$ cat src/rtl/event_debouncer.sv
// Pushbutton/event debouncer: 2-flop synchronizer feeding a four-state qualify FSM
// that emits one-cycle press/release pulses and counts rejected bounces.
module event_debouncer #(
    parameter int STABLE_CYCLES = 16'd50000,
    parameter int CNT_W         = 16
) (
    input  logic       CLK,
    input  logic       CLEAR,
    input  logic       BTN_IN,
    output logic       BTN_LEVEL,
    output logic       PRESS_PULSE,
    output logic       RELEASE_PULSE,
    output logic [1:0] STATE,
    output logic [7:0] GLITCH_CNT
);

    typedef enum logic [1:0] {
        IDLE         = 2'b00,
        PRESS_WAIT   = 2'b01,
        PRESSED      = 2'b10,
        RELEASE_WAIT = 2'b11
    } state_t;

    localparam logic [CNT_W-1:0] CNT_LAST = CNT_W'(STABLE_CYCLES - 1);
    localparam logic [CNT_W-1:0] CNT_ONE  = CNT_W'(1);

    logic             sync1_reg;
    logic             btn_s_reg;
    state_t           state_reg;
    logic [CNT_W-1:0] cnt_reg;

    // BTN_IN is asynchronous; only btn_s_reg may be observed by the FSM.
    always_ff @(posedge CLK or posedge CLEAR) begin
        if (CLEAR) begin
            sync1_reg <= 1'b0;
            btn_s_reg <= 1'b0;
        end else begin
            sync1_reg <= BTN_IN;
            btn_s_reg <= sync1_reg;
        end
    end

    always_ff @(posedge CLK or posedge CLEAR) begin
        if (CLEAR) begin
            state_reg     <= IDLE;
            cnt_reg       <= '0;
            BTN_LEVEL     <= 1'b0;
            PRESS_PULSE   <= 1'b0;
            RELEASE_PULSE <= 1'b0;
            GLITCH_CNT    <= 8'd0;
        end else begin
            PRESS_PULSE   <= 1'b0;
            RELEASE_PULSE <= 1'b0;
            case (state_reg)
                IDLE: begin
                    if (btn_s_reg) begin
                        state_reg <= PRESS_WAIT;
                        cnt_reg   <= '0;
                    end
                end
                PRESS_WAIT: begin
                    // A bounce wins over acceptance even on the terminal count.
                    if (!btn_s_reg) begin
                        state_reg <= IDLE;
                        if (GLITCH_CNT != 8'hFF)
                            GLITCH_CNT <= GLITCH_CNT + 8'd1;
                    end else if (cnt_reg == CNT_LAST) begin
                        state_reg   <= PRESSED;
                        BTN_LEVEL   <= 1'b1;
                        PRESS_PULSE <= 1'b1;
                    end else begin
                        cnt_reg <= cnt_reg + CNT_ONE;
                    end
                end
                PRESSED: begin
                    if (!btn_s_reg) begin
                        state_reg <= RELEASE_WAIT;
                        cnt_reg   <= '0;
                    end
                end
                RELEASE_WAIT: begin
                    if (btn_s_reg) begin
                        state_reg <= PRESSED;
                        if (GLITCH_CNT != 8'hFF)
                            GLITCH_CNT <= GLITCH_CNT + 8'd1;
                    end else if (cnt_reg == CNT_LAST) begin
                        state_reg     <= IDLE;
                        BTN_LEVEL     <= 1'b0;
                        RELEASE_PULSE <= 1'b1;
                    end else begin
                        cnt_reg <= cnt_reg + CNT_ONE;
                    end
                end
                default: state_reg <= IDLE;
            endcase
        end
    end

    assign STATE = state_reg;

endmodule
$ cat config.mk
export PLATFORM = asap7
export DESIGN_NAME = event_debouncer
export DESIGN_NICKNAME = d
export VERILOG_FILES = /design/src/rtl/event_debouncer.sv
export SDC_FILE = /design/constraint.sdc
export NUM_CORES = 1
export LEC_CHECK = 0
export BUFFER_PORTS_ARGS = -buffer_cell BUFx2_ASAP7_75t_R
export CORE_UTILIZATION = 40
export CORNER = TC
export DETAILED_ROUTE_END_ITERATION = 12
export GPL_TIMING_DRIVEN = 0
export PLACE_DENSITY = 0.69
export SYNTH_ARGS = -nofsm -noshare
export SYNTH_HDL_FRONTEND = slang
export SYNTH_SLANG_ARGS = --single-unit
$ cat constraint.sdc
# times in ps, capacitances in fF
create_clock -name CLK -period 480 [get_ports CLK]
set_input_delay 72 -clock CLK [delete_from_list [all_inputs] [get_ports CLK]]
set_output_delay 72 -clock CLK [all_outputs]
set_load 2 [all_outputs]
== Word level (Yosys, flattened, before mapping) ==
Cells that the tools add are included.

* Register bits after elaboration: 31
* Input bits: 3
* Output and inout port bits: 13
* Logic and storage cells: 58

* Add/subtract/negate cells: 2
* Equality and inequality tests: 15
* Mux-type cells: 27
* Reduce and logical (&&, ||, !) cells: 6

{| class="wikitable"
|+ Operator list
! cell !! number
|-
| $mux W16 || 5
|-
| $pmux W16 S4 || 1
|-
| $mux W8 || 3
|-
| $add A16 B1 Y16 const B || 1
|-
| $eq A16 B16 Y1 const B || 1
|-
| $ne A2 B2 Y1 const B || 8
|-
| $pmux W8 S2 || 1
|-
| $mux W2 || 6
|-
| $mux W1 || 9
|-
| $add A8 B1 Y8 const B || 1
|-
| $ne A8 B8 Y1 const B || 1
|-
| $pmux W2 S4 || 1
|-
| $reduce_and A4 Y1 || 2
|-
| $ne A3 B3 Y1 const B || 2
|-
| $reduce_and A5 Y1 || 1
|-
| $eq A2 B2 Y1 const B || 2
|-
| $reduce_and A3 Y1 || 1
|-
| $eq A2 B1 Y1 const B || 1
|-
| $logic_not A2 Y1 || 1
|-
| $pmux W1 S2 || 1
|-
| $reduce_bool A2 Y1 || 1
|}

== Depth between registers and ports, before layout ==
Gate-level depths: netlist (run 1).

* Depth after elaboration: 4
* Mapped depth: 6
* Gate-level depth less buffers: 5

== Worst setup path before layout (run 1) ==
OpenSTA, ideal clock, no wires.

* Path type: flip-flop to flip-flop
* Start: reg cnt_reg[2]
* End: reg cnt_reg[15]
* Setup time: 18.7 ps
* Arrival time: 304.8 ps
* Required time: 461.3 ps
* Slack: 156.5 ps
* Cell stages (with the launch flop): 6
* Path buffers: 0
* Path through: DFFASRHQNx1 OR5x1 OR5x1 OR5x1 XOR2x2 AND2x4

* Word-level cells in the longest chain between the ends: 4
* Elaborated cells on any way between the ends: 6
* Classes of those cells: add/sub (1); eq/ne (1); mux (4)

{| class="wikitable"
|+ RTL lines
! item !! RTL line !! RTL
|-
| start, declared || 30 || <nowiki>logic [CNT_W-1:0] cnt_reg;</nowiki>
|-
| start signal, assigned || 72 || <nowiki>cnt_reg <= cnt_reg + CNT_ONE;</nowiki>
|-
| start signal, assigned || 91 || <nowiki>cnt_reg <= cnt_reg + CNT_ONE;</nowiki>
|-
| $add A16 B1 Y16 / $eq A16 B16 Y1 (equally long branches) || n/a ||
|-
| $mux W16 (*) || 67, 86 ||
|-
| $mux W16 (on tied branches) || 82, 63 ||
|-
| $pmux W16 S4 (*) || 54 || <nowiki>case (state_reg)</nowiki>
|}

Every way passes the cells marked *; elsewhere a longest branch is shown, timed or not. The select of a mux whose other input is x is not followed.
A chain may end at the register's enable or synchronous reset.

== Worst setup path in the final report (run 1) ==
Same ends and word-level chain as after synthesis.

==> results.md, run 1 <==
- Gr usage total: 5.09%
- Psw: 0.0583 mW
- Vias in the first global route: 1,348
- Clock share of power: 22.0%
- Peak VDD IR: 1120 uV
- Global-route wire length before repair: 588 um
- Num ports: 16
- GP Congestion: 0.511
- Cell mode on critical path: OR5x1
- Syn Inst Count: 153
- Largest net degree at the start of global routing: 32
- Combinational share of power: 28.7%
- Crit Path Category: reg2reg
- Final ANT Viol Nets: 0
- Share of layout cells above drive strength 1: 25.0%
- Most used DFF post-synth: DFFASRHQNx1
- Root Buffer Master: BUFx2
- CP endpoint kind: flip-flop
- Fill count: 307
- Synth unique cells: 24
- Hold path cells: 1
- F_max: 2900 MHz
- Initial Utilization: 41.9%
- CTS tree: done
- Fin Setup TNS: 0 ps
- Power Internal: 0.102 mW
- Max-Cap Viols: 0
- Buf+Inv Stages, Crit Path: 0
- Postcts setup bufs: 0
- Worst-path clk slew: 27 ps
- Core Area: 54.7 sq um
- M2 wire length: 139 um
- Cell family with most CP delay: simple AND/OR/NAND/NOR gates
- Wire length on M3: 161 um
- GR Overflow Total: 0
- Crit path arrival time: 377 ps
- Min Tclk post-route: 345 ps
- Final setup viols: 0
- Final Max Tran Viols: 0
- Slowest stage delay, CP: 82 ps
- Critical Path RT: 512 ps
- Flop pwr share: 49.3%
- Clock Skew: 4.16 ps
- Switching part of the total: 36.3%
- Rows: 27
- RSZ-0062 raised after global routing: false
- Most frequent cell after synthesis: DFFASRHQNx1
- Status: complete, no violations
- Hold crit path type: in2reg
- Max FFs per register: 16
- Sequential share of the synthesized area: 51.3%
- Max-slew headroom: 18.8%
- Sink Count: 31
- Hold Violations, Final: 0
- Synth cell count leaders: 31 x DFFASRHQNx1, 27 x INVx1, 16 x OR3x1
- Syn Area/Cell: 0.150 sq um
- Seq cells post-synth: 31
- Synth area leader: DFFASRHQNx1
- DR vias/cell: 5.61
- Slowest CP cell: DFFASRHQNx1
- DR WL M4: 24 um
- Chip Height: 9.57 um
- Instance count on the critical path: 5
- DR WL/cell: 1.30 um
- Area delta synth->final: 19.3%
- Layout Nets: 208
- Worst slew pin tran: 260 ps
- Power Dens Cells: 5870 nW/um^2
- Cell breakdown of the critical path: OR5x1, OR5x1, OR5x1, XOR2x2, AND2x4
- First drt pass iteration count: 3
- Synthesis Warnings: 1
- Post-synth ARST share: 100%
- Synthesized area: 22.9 sq um
- R2R cell count: 5
- CP max FO: 6
- Fin worst setup slack: 135 ps
- P_leak: 17.4 nW
- IO buf count: 15
- Max H-tree Level: 2
- N_diodes: 0
- Die width: 9.57 um
- Vias: 1,447
- Die outline area: 91.5 sq um
- Register Area: 11.8 sq um
- PostCTS Resize Cnt: 0
- CTS Hold Buffers Added: 0
- Worst slack, placed: 144 ps
- Final worst-path cycle share: 71.9%
- Multi-input logic area: 9.64 sq um
- CP startpoint kind: flip-flop
- Iter 0 DRT Violations: 38
- Number of CTS-inserted buffers: 5
- Hpwl dp: 251 um
- Clk buf depth: 2
- Synth top area share: 51.3%
- Residual DRC: 0
- Skew-Pair Late Insertion Delay: 49 ps
- Wirelength, routed: 335 um
- Largest cells by area after synthesis: DFFASRHQNx1 51%, OR3x1 6.1%, INVx1 5.2%
-- stage by stage --
step                      instances  power, mW  area (sq um)  hold slack (ps)  util, %
after floorplan                 183      0.115          24.2             46.6        -
final                           258      0.161          27.3             21.3     49.9
after global placement          252      0.127          26.9             47.4     49.1
after detailed placement        252      0.128          26.9             47.7     49.1
after global routing            258      0.168          27.3             17.2     49.9
after CTS                       258      0.162          27.3             19.9     49.9
-- cells by family after synthesis --
family | after synthesis | share of synthesized area, %
DFF | 31 | 51.3
xor gates and xnor gates | 9 | 6.30
other | 1 | 0.191
buffers and inverters | 31 | 6.43
and+or+nand+nor | 59 | 24.9
AOI/OAI and AO/OA | 22 | 10.9
-- cell type report --
cell class | instances | area share (%)
multi-input cells | 90 | 35.3
tie cells | 31 | 4.96
plain buffers | 4 | 1.07
clock buffers | 6 | 1.60
repair buffers | 15 | 4.00
inverters | 27 | 4.32
flip-flops and latches | 31 | 43.0
well taps | 54 | 5.76
-- cells in the final DEF, fill, tap and decap left out --
cell,Yosys,layout
XOR2x2,4,4
NAND2x1,8,8
AND2x2,5,5
AO21x1,6,6
TIEHIx1,1,31
OR5x1,7,7
NAND3x1,2,2
BUFx2,4,25
NOR2x1,1,1
OR3x1,16,16
OR2x2,4,4
AND3x1,7,7
OA211x2,2,2
OAI21x1,6,6
DFFASRHQNx1,31,31
OAI22x1,2,2
AND2x4,1,1
AND5x1,1,1
AOI21x1,1,1
XNOR2x2,5,5
INVx1,27,27
OA31x2,1,1
OA21x2,4,4
OR4x1,7,7
-- routing by layer --
metal	up-vias	track usage, %	part of all wire, %
M4	14	2.02	7.2
M2	794	11.8	41
M3	52	9.51	48
M7	-	0	0
M5	0	1.63	2.7
M1	587	-	-
M6	0	0	0
-- worst paths after layout --
path / slack [ps] / end / from
max: 135 / cnt_reg[15]$_DFFE_PP0P_ / cnt_reg[2]$_DFFE_PP0P_
min: 21 / sync1_reg$_DFF_PP0_ / BTN_IN
max reg2reg: 135 / cnt_reg[15]$_DFFE_PP0P_ / cnt_reg[2]$_DFFE_PP0P_
min reg2reg: 46 / btn_s_reg$_DFF_PP0_ / sync1_reg$_DFF_PP0_
max in group asynchronous: 352 / cnt_reg[12]$_DFFE_PP0P_ / CLEAR
min in group asynchronous: 85 / cnt_reg[0]$_DFFE_PP0P_ / CLEAR
-- power by group through the flow --
stage / Clock [mW] / Combinational, mW / Sequential [mW]
final: 0.0353 / 0.0461 / 0.0792
after global routing: 0.0388 / 0.0491 / 0.0806
after CTS: 0.0363 / 0.0467 / 0.0793
after detailed placement: 0 / 0.0466 / 0.0810
after global placement: 0 / 0.0463 / 0.0809
after floorplan: 0 / 0.0358 / 0.0792
Note: power is estimated with default switching activity, not from simulation.
==> run 2: changes to the inputs <==
==> constraint.sdc (replaced) <==
# times in ps, capacitances in fF
create_clock -name CLK -period 360 [get_ports CLK]
set_input_delay 54 -clock CLK [delete_from_list [all_inputs] [get_ports CLK]]
set_output_delay 54 -clock CLK [all_outputs]
set_load 2 [all_outputs]
==> results.md, run 2 (synthesis results as in run 1) <==
- Status: complete, no violations
- Worst Hold End: sync1_reg$_DFF_PP0_
- M2 wire length: 140 um
- Max H-tree Level: 2
- DR WL/cell: 1.29 um
- Max FFs per register: 16
- Reg2Reg Setup Slack: 15 ps
- Die outline area: 91.5 sq um
- Global-route wire length before repair: 588 um
- Vias in the first global route: 1,348
- R2r startpoint: cnt_reg[2]$_DFFE_PP0P_
- Final worst-path cycle share: 95.8%
- Postcts setup bufs: 0
- Final ANT Viol Nets: 0
- Min-delay src: BTN_IN
- Wire length on M3: 161 um
- Share of layout cells above drive strength 1: 25.4%
- Wirelength, routed: 335 um
- Number of CTS-inserted buffers: 5
- CP endpoint kind: flip-flop
- F_max: 2900 MHz
- IO buf count: 15
- Hold crit path type: in2reg
- Max-slew headroom: 18.8%
- RSZ-0062 raised after global routing: false
- Cell breakdown of the critical path: OR5x1, OR5x1, OR5x1, XOR2x2, AND2x4
- Num ports: 16
- Max-Cap Viols: 0
- Final Max Tran Viols: 0
- Hold path cells: 2
- Core Area: 54.7 sq um
- Worst-path clk slew: 27 ps
- Cell family with most CP delay: simple AND/OR/NAND/NOR gates
- Peak VDD IR: 1500 uV
- Fin Setup TNS: 0 ps
- R2R cell count: 5
- Crit Path Category: reg2reg
- Slowest CP cell: DFFASRHQNx1
- Crit path arrival time: 377 ps
- GR Overflow Total: 0
- Area delta synth->final: 19.6%
- First drt pass iteration count: 3
- Residual DRC: 0
- Final setup viols: 0
- Root Buffer Master: BUFx2
- Sink Count: 31
- Clock Skew: 4.16 ps
- Initial Utilization: 41.9%
- Power Dens Cells: 7820 nW/um^2
- Cell mode on critical path: OR5x1
- Buf+Inv Stages, Crit Path: 0
- CP startpoint kind: flip-flop
- DR WL M4: 24 um
- FF-to-FF End: cnt_reg[15]$_DFFE_PP0P_
- Skew-Pair Late Insertion Delay: 49 ps
- Highest-count cells in the layout ignoring fill and taps: 31 x DFFASRHQNx1, 31 x TIEHIx1, 27 x INVx1
- Vias: 1,452
- Chip Height: 9.57 um
- Clk buf depth: 2
- PostCTS Resize Cnt: 0
- Min Tclk post-route: 345 ps
- Gr usage total: 5.09%
- Rows: 27
- CP max FO: 6
- Instance count on the critical path: 5
- Worst slew pin tran: 260 ps
- Total power: 0.214 mW
- Layout Nets: 209
- CTS tree: done
- Iter 0 DRT Violations: 41
- Slowest stage delay, CP: 82 ps
- GP Congestion: 0.511
- N_diodes: 0
- DR vias/cell: 5.61
- Hold Violations, Final: 0
- Critical Path RT: 392 ps
- P_leak: 17.5 nW
- Die width: 9.57 um
- Largest net degree at the start of global routing: 32
- Hpwl dp: 251 um
## run 2: cell types whose count changed in the layout (fill, tap and decap cells not counted)
cell / before / now
BUFx2: 25 / 26
## run 2: through the flow
stage | setup slack (ps) | util [%] | cells | hold slack [ps] | area (sq um)
final | 14.9 | 50.1 | 259 | 20.3 | 27.4
after global routing | 10.3 | 50.1 | 259 | 16.4 | 27.4
after CTS | 17.0 | 49.9 | 258 | 1.88 | 27.3
after detailed placement | 24.5 | 49.1 | 252 | 47.7 | 26.9
after global placement | 22.5 | 49.1 | 252 | 47.4 | 26.9
after floorplan | 36.5 | - | 183 | 43.6 | 24.2
## run 2: how the worst max path moves through the flow
stage,to,slack (ps),start
after CTS,cnt_reg[15]$_DFFE_PP0P_,17,cnt_reg[2]$_DFFE_PP0P_
final,cnt_reg[15]$_DFFE_PP0P_,15,cnt_reg[2]$_DFFE_PP0P_
after global placement,cnt_reg[15]$_DFFE_PP0P_,23,cnt_reg[2]$_DFFE_PP0P_
after global routing,cnt_reg[15]$_DFFE_PP0P_,10,cnt_reg[1]$_DFFE_PP0P_
after detailed placement,cnt_reg[15]$_DFFE_PP0P_,24,cnt_reg[2]$_DFFE_PP0P_
after floorplan,cnt_reg[15]$_DFFE_PP0P_,37,cnt_reg[2]$_DFFE_PP0P_
## run 2: layout make-up
class	count	area, sq um
fillers	305	27.3
flip-flops and latches	31	11.8
multi-input cells	90	9.64
well taps	54	1.57
tie cells	31	1.36
inverters	27	1.18
repair buffers	16	1.17
clock buffers	6	0.437
plain buffers	4	0.292
## run 2: power breakdown
group	total, mW	internal (mW)	switching, mW
combinational	0.0616	0.0313	0.0303
sequential	0.106	0.0882	0.0173
clock	0.0470	0.0169	0.0301
## run 2: per-layer routing
metal	up-vias	part of all wire, %	GRT usage [%]
M7	-	0	0
M6	0	0	0
M5	0	2.7	1.63
M4	14	7.2	2.02
M3	52	48	9.51
M2	797	42	11.8
M1	589	-	-
## run 2: what timing repair did
action | in CTS | in global routing
hold endpoints to repair | 0 | 1
setup endpoints to repair | 0 | 0
hold buffers | 0 | 1
